<file path="config.mk">
export PLATFORM = asap7
export DESIGN_NAME = ibex_mem_arbiter_flat
export DESIGN_NICKNAME = d
export VERILOG_FILES = /design/src/rtl/ibex_mem_arbiter_if.sv /design/src/rtl/ibex_mem_arbiter.sv /design/src/flat_wrapper.sv
export SDC_FILE = /design/constraint.sdc
export NUM_CORES = 1
export LEC_CHECK = 0
export BUFFER_PORTS_ARGS = -buffer_cell BUFx2_ASAP7_75t_R
export CORE_ASPECT_RATIO = 2
export CORE_MARGIN = 1
export CORE_UTILIZATION = 30
export CORNER = TC
export DETAILED_ROUTE_END_ITERATION = 12
export GPL_TIMING_DRIVEN = 0
export HOLD_SLACK_MARGIN = 6.0
export MAX_ROUTING_LAYER = M5
export PLACE_DENSITY = 0.84
export SKIP_LAST_GASP = 1
export SYNTH_ARGS = -nofsm -noshare
export SYNTH_HDL_FRONTEND = slang
export SYNTH_SLANG_ARGS = --single-unit
</file>
<file path="constraint.sdc">
# times in ps, capacitances in fF
create_clock -name clk_i -period 370 [get_ports clk_i]
set_input_delay 74 -clock clk_i [delete_from_list [all_inputs] [get_ports clk_i]]
set_output_delay 74 -clock clk_i [all_outputs]
set_load 1 [all_outputs]
</file>
<file path="src/rtl/ibex_mem_arbiter_if.sv">
// Ibex-style memory request/response bundle (req/gnt/rvalid).
// The master drives the request fields. The slave answers with grant and response.
interface ibex_mem_arbiter_if;
    logic        req;
    logic        we;
    logic [3:0]  be;
    logic [31:0] addr;
    logic [31:0] wdata;
    logic        gnt;
    logic        rvalid;
    logic [31:0] rdata;
    logic        err;

    modport master (
        output req, we, be, addr, wdata,
        input  gnt, rvalid, rdata, err
    );

    modport slave (
        input  req, we, be, addr, wdata,
        output gnt, rvalid, rdata, err
    );
endinterface

</file>
<file path="src/rtl/ibex_mem_arbiter.sv">
// Two-to-one arbiter that shares one Ibex-style memory port between fetch and LSU.
// The request path is combinational and a request stays locked until it is granted.
// In-order responses are steered back to their requester through a FIFO of source tags.
module ibex_mem_arbiter #(
    parameter int unsigned MaxOutstanding = 2,    // 1..8
    parameter bit          DataPriority   = 1'b0
) (
    input  logic               clk_i,
    input  logic               rst_i,
    ibex_mem_arbiter_if.slave  instr_if,
    ibex_mem_arbiter_if.slave  data_if,
    ibex_mem_arbiter_if.master mem_if,
    output logic               unexp_rsp_o
);
    localparam int unsigned PtrW = (MaxOutstanding > 1) ? $clog2(MaxOutstanding) : 1;
    localparam int unsigned CntW = $clog2(MaxOutstanding + 1);
    localparam logic [CntW-1:0] CntMax  = CntW'(MaxOutstanding);
    localparam logic [PtrW-1:0] PtrLast = PtrW'(MaxOutstanding - 1);

    typedef enum logic {
        SrcInstr = 1'b0,
        SrcData  = 1'b1
    } src_e;

    logic [CntW-1:0] cnt_q, cnt_d;
    logic [PtrW-1:0] rd_ptr_q, rd_ptr_d;
    logic [PtrW-1:0] wr_ptr_q, wr_ptr_d;
    logic            lock_vld_q, lock_vld_d;
    src_e            lock_src_q, lock_src_d;
    src_e            last_src_q, last_src_d;
    logic            unexp_q, unexp_d;
    src_e            tag_q [MaxOutstanding];

    src_e winner;
    src_e head_tag;
    logic full;
    logic winner_req;
    logic mem_req;
    logic push;
    logic pop;

    // Fetches carry no store fields, so those inputs are intentionally ignored.
    logic unused_instr_fields;
    assign unused_instr_fields = ^{instr_if.we, instr_if.be, instr_if.wdata};

    function automatic logic [PtrW-1:0] ptr_inc(input logic [PtrW-1:0] p);
        return (p == PtrLast) ? '0 : p + 1'b1;
    endfunction

    // Choose the requester: the locked one first, then the only one, then by priority or round-robin.
    always_comb begin
        // NOTE: give every always_comb target a default first so that no path infers a latch.
        winner = SrcInstr;
        if (lock_vld_q) begin
            winner = lock_src_q;
        end else if (instr_if.req && data_if.req) begin
            winner = DataPriority ? SrcData : src_e'(~last_src_q);
        end else if (data_if.req) begin
            winner = SrcData;
        end
    end

    assign full       = (cnt_q == CntMax);
    assign winner_req = (winner == SrcData) ? data_if.req : instr_if.req;
    assign mem_req    = !rst_i && !full && winner_req;
    assign push       = mem_req && mem_if.gnt;
    assign pop        = !rst_i && mem_if.rvalid && (cnt_q != '0);
    assign head_tag   = tag_q[rd_ptr_q];

    // Drive the shared port from the winner. A fetch has fixed store fields.
    always_comb begin
        mem_if.req   = mem_req;
        mem_if.we    = (winner == SrcData) ? data_if.we    : 1'b0;
        mem_if.be    = (winner == SrcData) ? data_if.be    : 4'hF;
        mem_if.addr  = (winner == SrcData) ? data_if.addr  : instr_if.addr;
        mem_if.wdata = (winner == SrcData) ? data_if.wdata : 32'h0;
    end

    // Grant goes to the winner only. Responses are steered by the head tag, and data/err are broadcast.
    always_comb begin
        instr_if.gnt    = push && (winner == SrcInstr);
        data_if.gnt     = push && (winner == SrcData);
        instr_if.rvalid = pop && (head_tag == SrcInstr);
        data_if.rvalid  = pop && (head_tag == SrcData);
        instr_if.rdata  = mem_if.rdata;
        data_if.rdata   = mem_if.rdata;
        instr_if.err    = mem_if.err;
        data_if.err     = mem_if.err;
    end

    assign unexp_rsp_o = unexp_q;

    // Next state for the count, the pointers, the lock, the round-robin history and the sticky error.
    always_comb begin
        cnt_d      = cnt_q;
        rd_ptr_d   = rd_ptr_q;
        wr_ptr_d   = wr_ptr_q;
        last_src_d = last_src_q;
        // A request that is presented but not granted is held. Dropping the request releases the lock.
        lock_vld_d = mem_req && !mem_if.gnt;
        lock_src_d = winner;
        unexp_d    = unexp_q | (mem_if.rvalid && (cnt_q == '0));
        if (push) begin
            wr_ptr_d   = ptr_inc(wr_ptr_q);
            last_src_d = winner;
        end
        if (pop) begin
            rd_ptr_d = ptr_inc(rd_ptr_q);
        end
        case ({push, pop})
            2'b10:   cnt_d = cnt_q + 1'b1;
            2'b01:   cnt_d = cnt_q - 1'b1;
            default: cnt_d = cnt_q;
        endcase
    end

    // Control state with a synchronous reset. Outstanding tags and the lock are dropped on reset.
    always_ff @(posedge clk_i) begin
        // NOTE: sequential state uses non-blocking assignments so that all registers update together.
        if (rst_i) begin
            cnt_q      <= '0;
            rd_ptr_q   <= '0;
            wr_ptr_q   <= '0;
            lock_vld_q <= 1'b0;
            lock_src_q <= SrcInstr;
            last_src_q <= SrcData;
            unexp_q    <= 1'b0;
        end else begin
            cnt_q      <= cnt_d;
            rd_ptr_q   <= rd_ptr_d;
            wr_ptr_q   <= wr_ptr_d;
            lock_vld_q <= lock_vld_d;
            lock_src_q <= lock_src_d;
            last_src_q <= last_src_d;
            unexp_q    <= unexp_d;
        end
    end

    // Tag storage for outstanding transactions, written on each handshake.
    always_ff @(posedge clk_i) begin
        // NOTE: the tag array has no reset. An entry is read only while the count says it is valid.
        if (push) begin
            tag_q[wr_ptr_q] <= winner;
        end
    end
endmodule

</file>
<file path="src/flat_wrapper.sv">
// flat-port wrapper written by rule: the top's interface ports become plain ports
module ibex_mem_arbiter_flat 
#(
    parameter int unsigned MaxOutstanding = 2,           
    parameter bit          DataPriority   = 1'b0
)
  (clk_i, rst_i, unexp_rsp_o, instr_if_req, instr_if_we, instr_if_be, instr_if_addr, instr_if_wdata, instr_if_gnt, instr_if_rvalid, instr_if_rdata, instr_if_err, data_if_req, data_if_we, data_if_be, data_if_addr, data_if_wdata, data_if_gnt, data_if_rvalid, data_if_rdata, data_if_err, mem_if_req, mem_if_we, mem_if_be, mem_if_addr, mem_if_wdata, mem_if_gnt, mem_if_rvalid, mem_if_rdata, mem_if_err);
  ibex_mem_arbiter_if instr_if_i ();
  ibex_mem_arbiter_if data_if_i ();
  ibex_mem_arbiter_if mem_if_i ();
  input  logic clk_i;
  input  logic rst_i;
  output logic unexp_rsp_o;
  input wire logic [$bits(instr_if_i.req)-1:0] instr_if_req;
  input wire logic [$bits(instr_if_i.we)-1:0] instr_if_we;
  input wire logic [$bits(instr_if_i.be)-1:0] instr_if_be;
  input wire logic [$bits(instr_if_i.addr)-1:0] instr_if_addr;
  input wire logic [$bits(instr_if_i.wdata)-1:0] instr_if_wdata;
  output wire logic [$bits(instr_if_i.gnt)-1:0] instr_if_gnt;
  output wire logic [$bits(instr_if_i.rvalid)-1:0] instr_if_rvalid;
  output wire logic [$bits(instr_if_i.rdata)-1:0] instr_if_rdata;
  output wire logic [$bits(instr_if_i.err)-1:0] instr_if_err;
  input wire logic [$bits(data_if_i.req)-1:0] data_if_req;
  input wire logic [$bits(data_if_i.we)-1:0] data_if_we;
  input wire logic [$bits(data_if_i.be)-1:0] data_if_be;
  input wire logic [$bits(data_if_i.addr)-1:0] data_if_addr;
  input wire logic [$bits(data_if_i.wdata)-1:0] data_if_wdata;
  output wire logic [$bits(data_if_i.gnt)-1:0] data_if_gnt;
  output wire logic [$bits(data_if_i.rvalid)-1:0] data_if_rvalid;
  output wire logic [$bits(data_if_i.rdata)-1:0] data_if_rdata;
  output wire logic [$bits(data_if_i.err)-1:0] data_if_err;
  output wire logic [$bits(mem_if_i.req)-1:0] mem_if_req;
  output wire logic [$bits(mem_if_i.we)-1:0] mem_if_we;
  output wire logic [$bits(mem_if_i.be)-1:0] mem_if_be;
  output wire logic [$bits(mem_if_i.addr)-1:0] mem_if_addr;
  output wire logic [$bits(mem_if_i.wdata)-1:0] mem_if_wdata;
  input wire logic [$bits(mem_if_i.gnt)-1:0] mem_if_gnt;
  input wire logic [$bits(mem_if_i.rvalid)-1:0] mem_if_rvalid;
  input wire logic [$bits(mem_if_i.rdata)-1:0] mem_if_rdata;
  input wire logic [$bits(mem_if_i.err)-1:0] mem_if_err;
  assign instr_if_i.req = instr_if_req;
  assign instr_if_i.we = instr_if_we;
  assign instr_if_i.be = instr_if_be;
  assign instr_if_i.addr = instr_if_addr;
  assign instr_if_i.wdata = instr_if_wdata;
  assign instr_if_gnt = instr_if_i.gnt;
  assign instr_if_rvalid = instr_if_i.rvalid;
  assign instr_if_rdata = instr_if_i.rdata;
  assign instr_if_err = instr_if_i.err;
  assign data_if_i.req = data_if_req;
  assign data_if_i.we = data_if_we;
  assign data_if_i.be = data_if_be;
  assign data_if_i.addr = data_if_addr;
  assign data_if_i.wdata = data_if_wdata;
  assign data_if_gnt = data_if_i.gnt;
  assign data_if_rvalid = data_if_i.rvalid;
  assign data_if_rdata = data_if_i.rdata;
  assign data_if_err = data_if_i.err;
  assign mem_if_req = mem_if_i.req;
  assign mem_if_we = mem_if_i.we;
  assign mem_if_be = mem_if_i.be;
  assign mem_if_addr = mem_if_i.addr;
  assign mem_if_wdata = mem_if_i.wdata;
  assign mem_if_i.gnt = mem_if_gnt;
  assign mem_if_i.rvalid = mem_if_rvalid;
  assign mem_if_i.rdata = mem_if_rdata;
  assign mem_if_i.err = mem_if_err;
  ibex_mem_arbiter #(.MaxOutstanding(MaxOutstanding), .DataPriority(DataPriority)) u_core (.clk_i(clk_i), .rst_i(rst_i), .instr_if(instr_if_i), .data_if(data_if_i), .mem_if(mem_if_i), .unexp_rsp_o(unexp_rsp_o));
endmodule
</file>
==> insert_results.sql, run 1 <==
INSERT INTO impl_metrics (metric_group, metric, value, unit) VALUES
('synth', 'postSynthAreaPerCell', '0.09348', 'um^2'),
('worst_setup_path', 'rr_worst_depth', '6', ''),
('die', 'core-area', '74.14', 'um^2'),
('placement', 'io_buffers', '247', ''),
('synth', 'synth.largest_area_cell', 'AND2x2_ASAP7_75t_R', ''),
('cts', 'htreeDepth', '1', ''),
('final_layout', 'fin_nets', '672', ''),
('synth', 'synth_area_leaders', 'AND2x2_ASAP7_75t_R (28%), BUFx2_ASAP7_75t_R (24%), AO21x1_ASAP7_75t_R (14%), DFFHQNx1_ASAP7_75t_R (14%), INVx1_ASAP7_75t_R (2.1%)', ''),
('die', 'die_area', '116.6', 'um^2'),
('worst_setup_path', 'cp_slowest_cell', 'DFFHQNx1_ASAP7_75t_R', ''),
('final_layout', 'share_of_final_layout_standard_cells_stronger_than_drive_strength_1', '85.02', '%'),
('worst_setup_path', 'timing.critical_path.cells', 'OR3x1 -> OA211x2 -> OA211x2 -> BUFx6f -> AND2x2 -> BUFx2', ''),
('worst_setup_path', 'critPathKind', 'flop to primary output', ''),
('worst_setup_path', 'cp_max_fo', '9', ''),
('synth', 'synth_commonest_cells', 'BUFx2_ASAP7_75t_R (76), AND2x2_ASAP7_75t_R (72), AO21x1_ASAP7_75t_R (37)', ''),
('synth', 'ys_seq_elements', '11', ''),
('placement', 'post-dp-hpwl', '1.016', 'mm'),
('detailed_routing', 'detailedRoute.firstPassIterationCount', '4', ''),
('cts', 'tritoncts', 'built', ''),
('synth', 'asyncSetResetFlopFracSynth', '0', '%'),
('worst_setup_path', 'slowest_delay', '63', 'ps'),
('sta', 'post_route_setup_tns', '0', 'ps'),
('grt', 'grt_max_degree', '20', ''),
('cts', 'cts_buffers', '3', ''),
('power', 'leakage', '40.86', 'nW'),
('detailed_routing', 'postRouteAntennaNets', '0', ''),
('sta', 'max_slew.worst_pin.slew', '68.51', 'ps'),
('synth', 'synthMostInstantiatedCell', 'BUFx2_ASAP7_75t_R', ''),
('worst_setup_path', 'timing.critical_path.mode_cell', 'OA211x2_ASAP7_75t_R', ''),
('detailed_routing', 'drc', '0', ''),
('sta', 'final.period_utilization', '98.31', '%'),
('worst_setup_path', 'setup.worst_path.end_class', 'primary output', ''),
('placement', 'placed_area', '43.35', 'um^2'),
('die', 'dieHeight', '14.30', 'um'),
('synth', 'synth.yosys.warnings', '1', ''),
('worst_setup_path', 'arrival', '290', 'ps'),
('synth', 'ys_dominant_reg_cell', 'DFFHQNx1_ASAP7_75t_R', ''),
('cts', 'clock_latency', '47', 'ps'),
('grt', 'number_of_global_route_vias_before_repair', '3077', ''),
('synth', 'seq_area_frac_synth', '14.12', '%'),
('worst_setup_path', 'timing.critical_path.depth', '6', ''),
('grt', 'grtUsageTotal', '14.20', '%'),
('final_layout', 'flow.area_growth_from_synthesis', '92.62', '%'),
('cts', 'ctsLongestPathBuffers', '2', ''),
('worst_setup_path', 'required', '296', 'ps'),
('synth', 'netlist_instances', '243', ''),
('flow_run', 'drv_cap', '0', ''),
('sta', 'period_needed', '363.8', 'ps'),
('synth', 'synth.top_cell.area_share', '27.73', '%'),
('die', 'number_of_placement_rows', '45', ''),
('detailed_routing', 'detail_route.wl_per_cell', '1.884', 'um'),
('cts', 'clk_pin_slew_worst_paths', '16', 'ps'),
('final_layout', 'fillerInstances', '466', ''),
('grt', 'gr-total-overflow', '0', ''),
('sta', 'finalSetupViolCount', '0', ''),
('final_layout', 'final_design_area_no_fill', '43.75', 'um^2'),
('status', 'status', 'completed', ''),
('cts', 'ctsRootBufferMaster', 'BUFx4_ASAP7_75t_R', ''),
('sta', 'worst_slack', '6.250', 'ps'),
('synth', 'synthesis.nets', '420', ''),
('placement', 'placement.setup.worst_slack', '10.63', 'ps'),
('placement', 'gp_congestion', '0.6523', ''),
('worst_setup_path', 'cp-start-kind', 'flop', ''),
('worst_setup_path', 'critPathBufInv', '2', ''),
('detailed_routing', 'vias', '3012', ''),
('worst_setup_path', 'worst_path_dominant_cell_family', 'compound AO/OA/AOI/OAI gates', ''),
('sta', 'slew_viol_final', '0', ''),
('hold_path', 'hp-class', 'input port to flop', ''),
('synth', 'synthesis.area', '22.72', 'um^2'),
('sta', 'skew', '1.624', 'ps'),
('hold_path', 'min_delay_path_depth', '2', '');
state kept, by name (all words and copies together) (netlist names), named ones only:
signal,cells
u_core.rd_ptr_q,1
u_core.cnt_q,2
u_core.last_src_q,1
u_core.lock_vld_q,1
u_core.tag_q,2
u_core.unexp_rsp_o,1
u_core.wr_ptr_q,1
u_core.lock_src_q,1
metal layers:
metal  GRT usage [%]  vias up  routed length [um]
M7                 -        -                   0
M3             18.23      372                 391
M2             18.62     1340                 338
M4             13.14       99                 282
M5             4.848        0                  88
M6                 -        0                   0
M1                 -     1201                   -
report_power, final:
group / leakage [nW] / switching [mW] / internal, mW
Sequential: 2.46 / 0.00284 / 0.0414
Clock: 0.426 / 0.0115 / 0.0172
Combinational: 38.0 / 0.0455 / 0.0778
Total: 40.9 / 0.0598 / 0.136
stage by stage:
step,cells,hold slack (ps),utilization (%)
after global placement,580,53.00,58.47
after CTS,583,40.23,58.88
after global routing,584,40.67,59.02
final,584,40.93,59.02
after floorplan,243,50.86,-
after detailed placement,580,53.10,58.47
kinds of logic after synthesis:
group	after synthesis	share of synthesized area [%]
and+or+nand+nor	90	35.49
buffers and inverters	90	28.05
AOI/OAI and AO/OA	49	20.15
DFF	11	14.12
xor gates and xnor gates	3	2.182
path summary, 6_finish.rpt:
check | start | to | slack [ps]
max reg2reg | u_core.lock_vld_q | u_core.wr_ptr_q | 114
min reg2reg | u_core.tag_q[1] | u_core.tag_q[1] | 53
max | u_core.lock_vld_q | data_if_gnt | 6
min | mem_if_gnt | u_core.lock_vld_q | 41
cell type report:
class / instances / area, um^2 / area share, %
Timing Repair Buffer: 248 / 18.09 / 41.35
Multi-Input combinational cell: 142 / 13.14 / 30.02
Buffer: 77 / 5.774 / 13.20
Sequential cell: 11 / 3.208 / 7.331
Tap cell: 90 / 2.624 / 5.998
Inverter: 12 / 0.5395 / 1.233
Clock buffer: 4 / 0.3791 / 0.8664
cells in the final DEF (no fill, tap or decap), types with 3 or more instances in the layout:
| cell | netlist | final |
|---|---|---|
| OA21x2_ASAP7_75t_R | 4 | 4 |
| OR2x2_ASAP7_75t_R | 5 | 5 |
| AND2x2_ASAP7_75t_R | 72 | 72 |
| BUFx4_ASAP7_75t_R | 0 | 3 |
| OA211x2_ASAP7_75t_R | 3 | 3 |
| INVx1_ASAP7_75t_R | 11 | 11 |
| AOI21x1_ASAP7_75t_R | 3 | 3 |
| AND3x1_ASAP7_75t_R | 3 | 3 |
| DFFHQNx1_ASAP7_75t_R | 11 | 11 |
| BUFx2_ASAP7_75t_R | 76 | 322 |
| AO21x1_ASAP7_75t_R | 37 | 37 |
timing repair:
action,in CTS,in global routing
hold endpoints to repair,0,0
setup buffers,0,1
setup endpoints to repair,10,32
gates resized for setup,0,1
Note: power is estimated with default switching activity, not from simulation.
==> run 2, diff against run 1 <==
==> constraint.sdc (replaced) <==
# times in ps, capacitances in fF
create_clock -name clk_i -period 370 [get_ports clk_i]
set_input_delay 74 -clock clk_i [delete_from_list [all_inputs] [get_ports clk_i]]
set_output_delay 74 -clock clk_i [all_outputs]
set_load 2 [all_outputs]
==> run 2 against run 1 <==
Design area rose by 0.23%. Count of clock-buffer cells in the layout stayed put. Critical path depth unchanged. Via count shrank 0.53%. Non-clock buffer count is 1 higher. Clock skew is 0.25 ps lower. Critical endpoint unchanged. Sequential share of layout area about the same. Combinational power up 11%. Largest power group unchanged.
==> insert_results.sql, run 2 (synthesis results as in run 1) <==
INSERT INTO impl_metrics (metric_group, metric, value, unit) VALUES
('power', 'leakage', '41.05', 'nW'),
('worst_setup_path', 'rr_startpoint', 'u_core.lock_vld_q', ''),
('final_layout', 'layout_common_cells', 'BUFx2_ASAP7_75t_R (321), AND2x2_ASAP7_75t_R (72), AO21x1_ASAP7_75t_R (37)', ''),
('detailed_routing', 'm3_wirelength', '392', 'um'),
('worst_setup_path', 'cp_slowest_cell', 'DFFHQNx1_ASAP7_75t_R', ''),
('die', 'core-area', '74.14', 'um^2'),
('detailed_routing', 'drc', '0', ''),
('cts', 'tritoncts', 'built', ''),
('die', 'number_of_placement_rows', '45', ''),
('final_layout', 'fin_nets', '673', ''),
('grt', 'gr-total-overflow', '0', ''),
('die', 'dieHeight', '14.30', 'um'),
('hold_path', 'hp-class', 'input port to flop', ''),
('sta', 'post_route_setup_tns', '0', 'ps'),
('sta', 'finalHoldViolations', '0', ''),
('sta', 'skew', '1.373', 'ps'),
('detailed_routing', 'vias', '2996', ''),
('worst_setup_path', 'cp_max_fo', '5', ''),
('sta', 'max_freq', '2763', 'MHz'),
('worst_setup_path', 'arrival', '288', 'ps'),
('sta', 'slew_viol_final', '0', ''),
('grt', 'grtUsageTotal', '14.23', '%'),
('final_layout', 'flow.area_growth_from_synthesis', '93.06', '%'),
('detailed_routing', 'routed_wire_length_on_m4', '281', 'um'),
('cts', 'clock-sinks', '11', ''),
('worst_setup_path', 'required', '296', 'ps'),
('final_layout', 'final_common_cell', 'BUFx2_ASAP7_75t_R', ''),
('die', 'die_area', '116.6', 'um^2'),
('sta', 'whs', '40.58', 'ps'),
('detailed_routing', 'detailedRoute.firstPassIterationCount', '4', ''),
('grt', 'grt_max_degree', '20', ''),
('cts', 'clk_pin_slew_worst_paths', '16', 'ps'),
('worst_setup_path', 'timing.critical_path.mode_cell', 'OA211x2_ASAP7_75t_R', ''),
('flow_run', 'drv_cap', '0', ''),
('final_layout', 'largestRegisters', 'u_core.cnt_q (2), u_core.tag_q (2)', ''),
('worst_setup_path', 'rr_endpoint', 'u_core.wr_ptr_q', ''),
('sta', 'worst_slew_margin_rel', '78.52', '%'),
('worst_setup_path', 'critPathKind', 'flop to primary output', ''),
('die', 'die_width', '8.152', 'um'),
('worst_setup_path', 'rr_worst_depth', '7', ''),
('sta', 'period_needed', '362.0', 'ps'),
('sta', 'final.period_utilization', '97.83', '%'),
('detailed_routing', 'postRouteAntennaNets', '0', ''),
('cts', 'clock_latency', '47', 'ps'),
('cts', 'htreeDepth', '1', ''),
('final_layout', 'num_antenna_cells', '0', ''),
('worst_setup_path', 'r2r_setup_slk', '90', 'ps'),
('worst_setup_path', 'slowest_delay', '66', 'ps'),
('placement', 'post-dp-hpwl', '1.016', 'mm'),
('detailed_routing', 'totalWireLength', '1.099', 'mm'),
('detailed_routing', 'detail_route.wl_per_cell', '1.879', 'um'),
('placement', 'gp_congestion', '0.6523', ''),
('die', 'io_pins', '318', ''),
('hold_path', 'min_delay_path_depth', '2', ''),
('die', 'floorplan.initialDensity', '30.64', '%'),
('final_layout', 'share_of_final_layout_standard_cells_stronger_than_drive_strength_1', '85.05', '%'),
('grt', 'first_pass_grt_wire_length', '1.595', 'mm'),
('hold_path', 'hp-start', 'mem_if_gnt', ''),
('placement', 'io_buffers', '247', ''),
('worst_setup_path', 'setup.worst_path.end_class', 'primary output', ''),
('status', 'status', 'completed', ''),
('worst_setup_path', 'timing.critical_path.cells', 'OR3x1 -> OA211x2 -> OA211x2 -> BUFx6f -> AND2x2 -> BUFx2', ''),
('worst_setup_path', 'cp-start-kind', 'flop', ''),
('power', 'power_density_over_cell_area', '4760', 'nW/um^2'),
('power', 'ir_drop', '0.001142', 'V'),
('grt', 'number_of_global_route_vias_before_repair', '3084', ''),
('sta', 'finalSetupViolCount', '0', ''),
('cts', 'ctsLongestPathBuffers', '2', ''),
('detailed_routing', 'drtIter0Drc', '33', ''),
('sta', 'rsz0062_at_grt', 'no', ''),
('hold_path', 'timing.hold.worst_endpoint', 'u_core.lock_vld_q', ''),
('sta', 'max_slew.worst_pin.slew', '68.74', 'ps'),
('detailed_routing', 'wl_m2', '337', 'um'),
('cts', 'ctsRootBufferMaster', 'BUFx4_ASAP7_75t_R', ''),
('cts', 'cts_buffers', '3', ''),
('detailed_routing', 'drt-vias-per-instance', '5.121', '');
-- run 2: layout make-up --
cell class | count | area (um^2)
Buffer | 77 | 5.788
Clock buffer | 4 | 0.3791
Fill cell | 461 | 30.28
Inverter | 12 | 0.5395
Multi-Input combinational cell | 142 | 13.14
Sequential cell | 11 | 3.208
Tap cell | 90 | 2.624
Timing Repair Buffer | 249 | 18.18
-- run 2: what timing repair did --
item | 4_1_cts | 5_1_grt
pin swaps | 0 | 0
hold buffers | 0 | 0
endpoints found under the hold margin | 0 | 0
gates resized for setup | 0 | 2
cloned | 0 | 0
setup buffers | 1 | 1
setup endpoints to repair | 41 | 32
-- run 2: critical path: cells and delay by family (launching register included) --
kind / cells / cell delay, ps
AO/OA/AOI/OAI: 2 / 79
flip-flops: 1 / 66
AND/OR/NAND/NOR: 2 / 53
buffers and inverters: 2 / 41
-- run 2: worst max path at each step --
stage,to,cells after the start,start,slack (ps)
2_1_floorplan,mem_if_addr[10],7,instr_if_req,66
3_3_place_gp,mem_if_addr[6],9,instr_if_req,9
3_5_place_dp,mem_if_addr[15],9,instr_if_req,8
4_1_cts,data_if_gnt,6,u_core.lock_vld_q,1
5_1_grt,mem_if_wdata[25],6,u_core.lock_vld_q,0.05
6_report,data_if_gnt,6,u_core.lock_vld_q,8
-- run 2: per-stage QoR --
| stage | utilization (%) | setup WS [ps] | power [mW] | std cells | area [um^2] |
|---|---|---|---|---|---|
| 2_1_floorplan | - | 66.23 | 0.1229 | 243 | 22.72 |
| 4_1_cts | 59.00 | 1.056 | 0.2088 | 584 | 43.74 |
| 3_3_place_gp | 58.47 | 9.365 | 0.1796 | 580 | 43.35 |
| 6_report | 59.15 | 8.027 | 0.2088 | 585 | 43.86 |
| 3_5_place_dp | 58.47 | 8.310 | 0.1807 | 580 | 43.35 |
| 5_1_grt | 59.15 | 0.05332 | 0.2153 | 585 | 43.86 |
-- run 2: routing by layer --
| layer | track usage, % | vias up | part of all wire, % |
|---|---|---|---|
| M1 | - | 1203 | - |
| M2 | 18.66 | 1327 | 31 |
| M3 | 18.31 | 371 | 36 |
| M4 | 13.14 | 95 | 26 |
| M5 | 4.848 | 0 | 7.9 |
| M6 | - | 0 | 0 |
| M7 | - | - | 0 |
-- run 2: power by group --
group	internal, mW	switching, mW
Sequential	0.0414	0.00293
Combinational	0.0786	0.0569
Clock	0.0172	0.0117
Total	0.137	0.0715
==> run 3, diff against run 2 <==
--- a/config.mk
+++ b/config.mk
@@ -6,6 +6,7 @@
 export NUM_CORES = 1
 export LEC_CHECK = 0
 export BUFFER_PORTS_ARGS = -buffer_cell BUFx2_ASAP7_75t_R
+export CAP_MARGIN = 0
 export CORE_ASPECT_RATIO = 2
 export CORE_MARGIN = 1
 export CORE_UTILIZATION = 30
@@ -15,6 +16,7 @@
 export HOLD_SLACK_MARGIN = 6.0
 export MAX_ROUTING_LAYER = M5
 export PLACE_DENSITY = 0.84
+export SETUP_SLACK_MARGIN = 50.0
 export SKIP_LAST_GASP = 1
 export SYNTH_ARGS = -nofsm -noshare
 export SYNTH_HDL_FRONTEND = slang
==> run 3 against run 2 <==
Combinational power rose by 31%. First-iteration DRC count fell by 42%. Via count rose by 7.8%. Clock power barely moved. Die area did not move. Register-to-register slack improved by 2 ps. Core utilization rose by 12 points. Hold slack got worse by 0.62 ps. Fmax rose by 2.2%. Highest routed layer unchanged.
==> insert_results.sql, run 3 (synthesis results as in run 1) <==
INSERT INTO impl_metrics (metric_group, metric, value, unit) VALUES
('final_layout', 'flow.area_growth_from_synthesis', '131.5', '%'),
('sta', 'post_route_setup_tns', '0', 'ps'),
('power', 'power.switching', '82.03', 'uW'),
('power', 'intPower', '169.3', 'uW'),
('worst_setup_path', 'cp_slowest_cell', 'DFFHQNx1_ASAP7_75t_R', ''),
('status', 'status', 'completed', ''),
('power', 'p_total', '251.4', 'uW'),
('cts', 'ctsLongestPathBuffers', '2', ''),
('grt', 'first_pass_grt_wire_length', '1.654', 'mm'),
('die', 'die_area', '116.6', 'um^2'),
('power', 'power_density_over_cell_area', '4781', 'nW/um^2'),
('placement', 'numPlacedInstances', '580', ''),
('cts', 'htreeDepth', '1', ''),
('cts', 'clock-sinks', '11', ''),
('final_layout', 'num_antenna_cells', '0', ''),
('detailed_routing', 'detail_route.wl_per_cell', '2.030', 'um'),
('sta', 'worst_slew_margin_rel', '85.65', '%'),
('sta', 'max_slew.worst_pin.slew', '45.92', 'ps'),
('grt', 'number_of_global_route_vias_before_repair', '3138', ''),
('power', 'swShare', '32.62', '%'),
('final_layout', 'largestRegisters', 'u_core.cnt_q (2), u_core.tag_q (2)', ''),
('sta', 'max_freq', '2822', 'MHz'),
('die', 'die_width', '8.152', 'um'),
('worst_setup_path', 'required', '296', 'ps'),
('power', 'p_clk_share', '11.5', '%'),
('final_layout', 'fin_nets', '693', ''),
('detailed_routing', 'vias', '3229', ''),
('detailed_routing', 'drc', '0', ''),
('sta', 'final.period_utilization', '95.77', '%'),
('placement', 'post-dp-hpwl', '1.016', 'mm'),
('cts', 'cts_hold_repair.buffers', '0', ''),
('die', 'dieHeight', '14.30', 'um'),
('hold_path', 'hp-class', 'input port to flop', ''),
('worst_setup_path', 'critPathBufInv', '2', ''),
('final_layout', 'share_of_final_layout_standard_cells_stronger_than_drive_strength_1', '85.83', '%'),
('placement', 'placed_area', '43.35', 'um^2'),
('die', 'io_pins', '318', ''),
('worst_setup_path', 'critPathKind', 'flop to primary output', ''),
('detailed_routing', 'postRouteAntennaNets', '0', ''),
('die', 'floorplan.initialDensity', '30.64', '%'),
('power', 'ir_drop', '0.001233', 'V'),
('grt', 'gr-total-overflow', '0', ''),
('sta', 'period_needed', '354.4', 'ps'),
('sta', 'finalSetupViolCount', '0', ''),
('worst_setup_path', 'timing.critical_path.cells', 'OR3x1 -> OA211x2 -> OA211x2 -> BUFx6f -> AND2x4 -> BUFx6f', ''),
('sta', 'finalHoldViolations', '0', ''),
('die', 'core-area', '74.14', 'um^2'),
('grt', 'grtUsageTotal', '14.73', '%'),
('die', 'number_of_placement_rows', '45', ''),
('detailed_routing', 'drtIter0Drc', '19', ''),
('flow_run', 'drv_cap', '0', ''),
('worst_setup_path', 'cp-start-kind', 'flop', ''),
('worst_setup_path', 'arrival', '280', 'ps'),
('final_layout', 'layout.cells.non_filler', '605', ''),
('placement', 'gp_congestion', '0.6523', ''),
('worst_setup_path', 'cp_max_fo', '5', ''),
('power', 'pwr-share-seq', '17.6', '%'),
('sta', 'skew', '1.641', 'ps'),
('worst_setup_path', 'worst_path_dominant_cell_family', 'compound AO/OA/AOI/OAI gates', ''),
('sta', 'slew_viol_final', '0', ''),
('grt', 'grt_max_degree', '11', ''),
('detailed_routing', 'drt-vias-per-instance', '5.337', ''),
('worst_setup_path', 'setup.worst_path.end_class', 'primary output', ''),
('detailed_routing', 'detailedRoute.firstPassIterationCount', '4', ''),
('cts', 'clk_pin_slew_worst_paths', '16', 'ps'),
('cts', 'ctsRootBufferMaster', 'BUFx4_ASAP7_75t_R', ''),
('final_layout', 'final_design_area_no_fill', '52.59', 'um^2'),
('cts', 'clock_latency', '48', 'ps'),
('sta', 'whs', '39.95', 'ps'),
('sta', 'rsz0062_at_grt', 'yes', ''),
('power', 'leakage', '58.69', 'nW'),
('cts', 'tritoncts', 'built', ''),
('cts', 'cts_buffers', '3', ''),
('worst_setup_path', 'slowest_delay', '67', 'ps'),
('placement', 'io_buffers', '247', ''),
('final_layout', 'layout_common_cells', 'BUFx2_ASAP7_75t_R (261), AND2x4_ASAP7_75t_R (49), BUFx3_ASAP7_75t_R (43)', ''),
('power', 'combinationalPowerShare', '70.9', '%'),
('final_layout', 'final_common_cell', 'BUFx2_ASAP7_75t_R', ''),
('detailed_routing', 'totalWireLength', '1.228', 'mm');
-- run 3: cell count changes in the layout (fill, tap and decap cells not counted), moves of 8 or more --
cell                 delta
BUFx2_ASAP7_75t_R      -60
AND2x2_ASAP7_75t_R     -48
AND2x4_ASAP7_75t_R     +48
BUFx3_ASAP7_75t_R      +39
BUFx6f_ASAP7_75t_R     +32
BUFx12f_ASAP7_75t_R     +8
-- run 3: per-layer routing --
metal,global-route usage [%],wire (um),part of all wire [%],vias up
M5,4.954,90,7.3,0
M1,-,-,-,1243
M6,-,0,0,0
M2,18.59,348,28,1489
M4,13.61,295,24,95
M3,19.59,493,40,402
M7,-,0,0,-
-- run 3: what timing repair did --
item / 4_1_cts / 5_1_grt
setup buffers: 8 / 6
pin swaps: 4 / 17
endpoints found under the setup margin: 67 / 72
gates cloned: 1 / 6
gates resized for setup: 59 / 117
-- run 3: cell type report --
cell class                      count  area, um^2
Sequential cell                    11       3.208
Fill cell                         368       21.55
Clock buffer                        4      0.3791
Inverter                           12      0.5395
Buffer                             78       6.940
Timing Repair Buffer              268       22.95
Tap cell                           90       2.624
Multi-Input combinational cell    142       15.95
-- run 3: worst reg2reg max path: stages, from the launching register on --
cell and delay [ps]:
DFFHQNx1_ASAP7_75t_R 67, OR3x1_ASAP7_75t_R 35, OA211x2_ASAP7_75t_R 37, OA211x2_ASAP7_75t_R 38, BUFx6f_ASAP7_75t_R 20, BUFx3_ASAP7_75t_R 26
NAND2x2_ASAP7_75t_R 15, AND3x2_ASAP7_75t_R 29
-- run 3: path summary, 6_finish.rpt --
| kind | cells past startpoint | to | slack (ps) | from |
|---|---|---|---|---|
| setup reg to reg | 7 | u_core.wr_ptr_q | 93 | u_core.lock_vld_q |
| setup / recovery | 6 | instr_if_gnt | 16 | u_core.lock_vld_q |
| hold / removal | 2 | u_core.lock_vld_q | 40 | mem_if_gnt |
| hold reg to reg | 1 | u_core.tag_q[1] | 53 | u_core.tag_q[1] |
-- run 3: power by group through the flow --
stage | clock [mW] | combinational [mW] | sequential [mW]
after global placement | 0 | 0.134 | 0.0454
after detailed placement | 0 | 0.135 | 0.0455
after floorplan | 0 | 0.0778 | 0.0451
final | 0.0289 | 0.178 | 0.0443
after CTS | 0.0287 | 0.151 | 0.0443
after global routing | 0.0296 | 0.184 | 0.0445
-- run 3: per-stage QoR --
stage,util (%),worst slack [ps]
finish,70.93,15.65
global route,70.93,11.70
CTS,63.15,14.92
detailed placement,58.47,8.310
global placement,58.47,9.365
floorplan,-,66.23
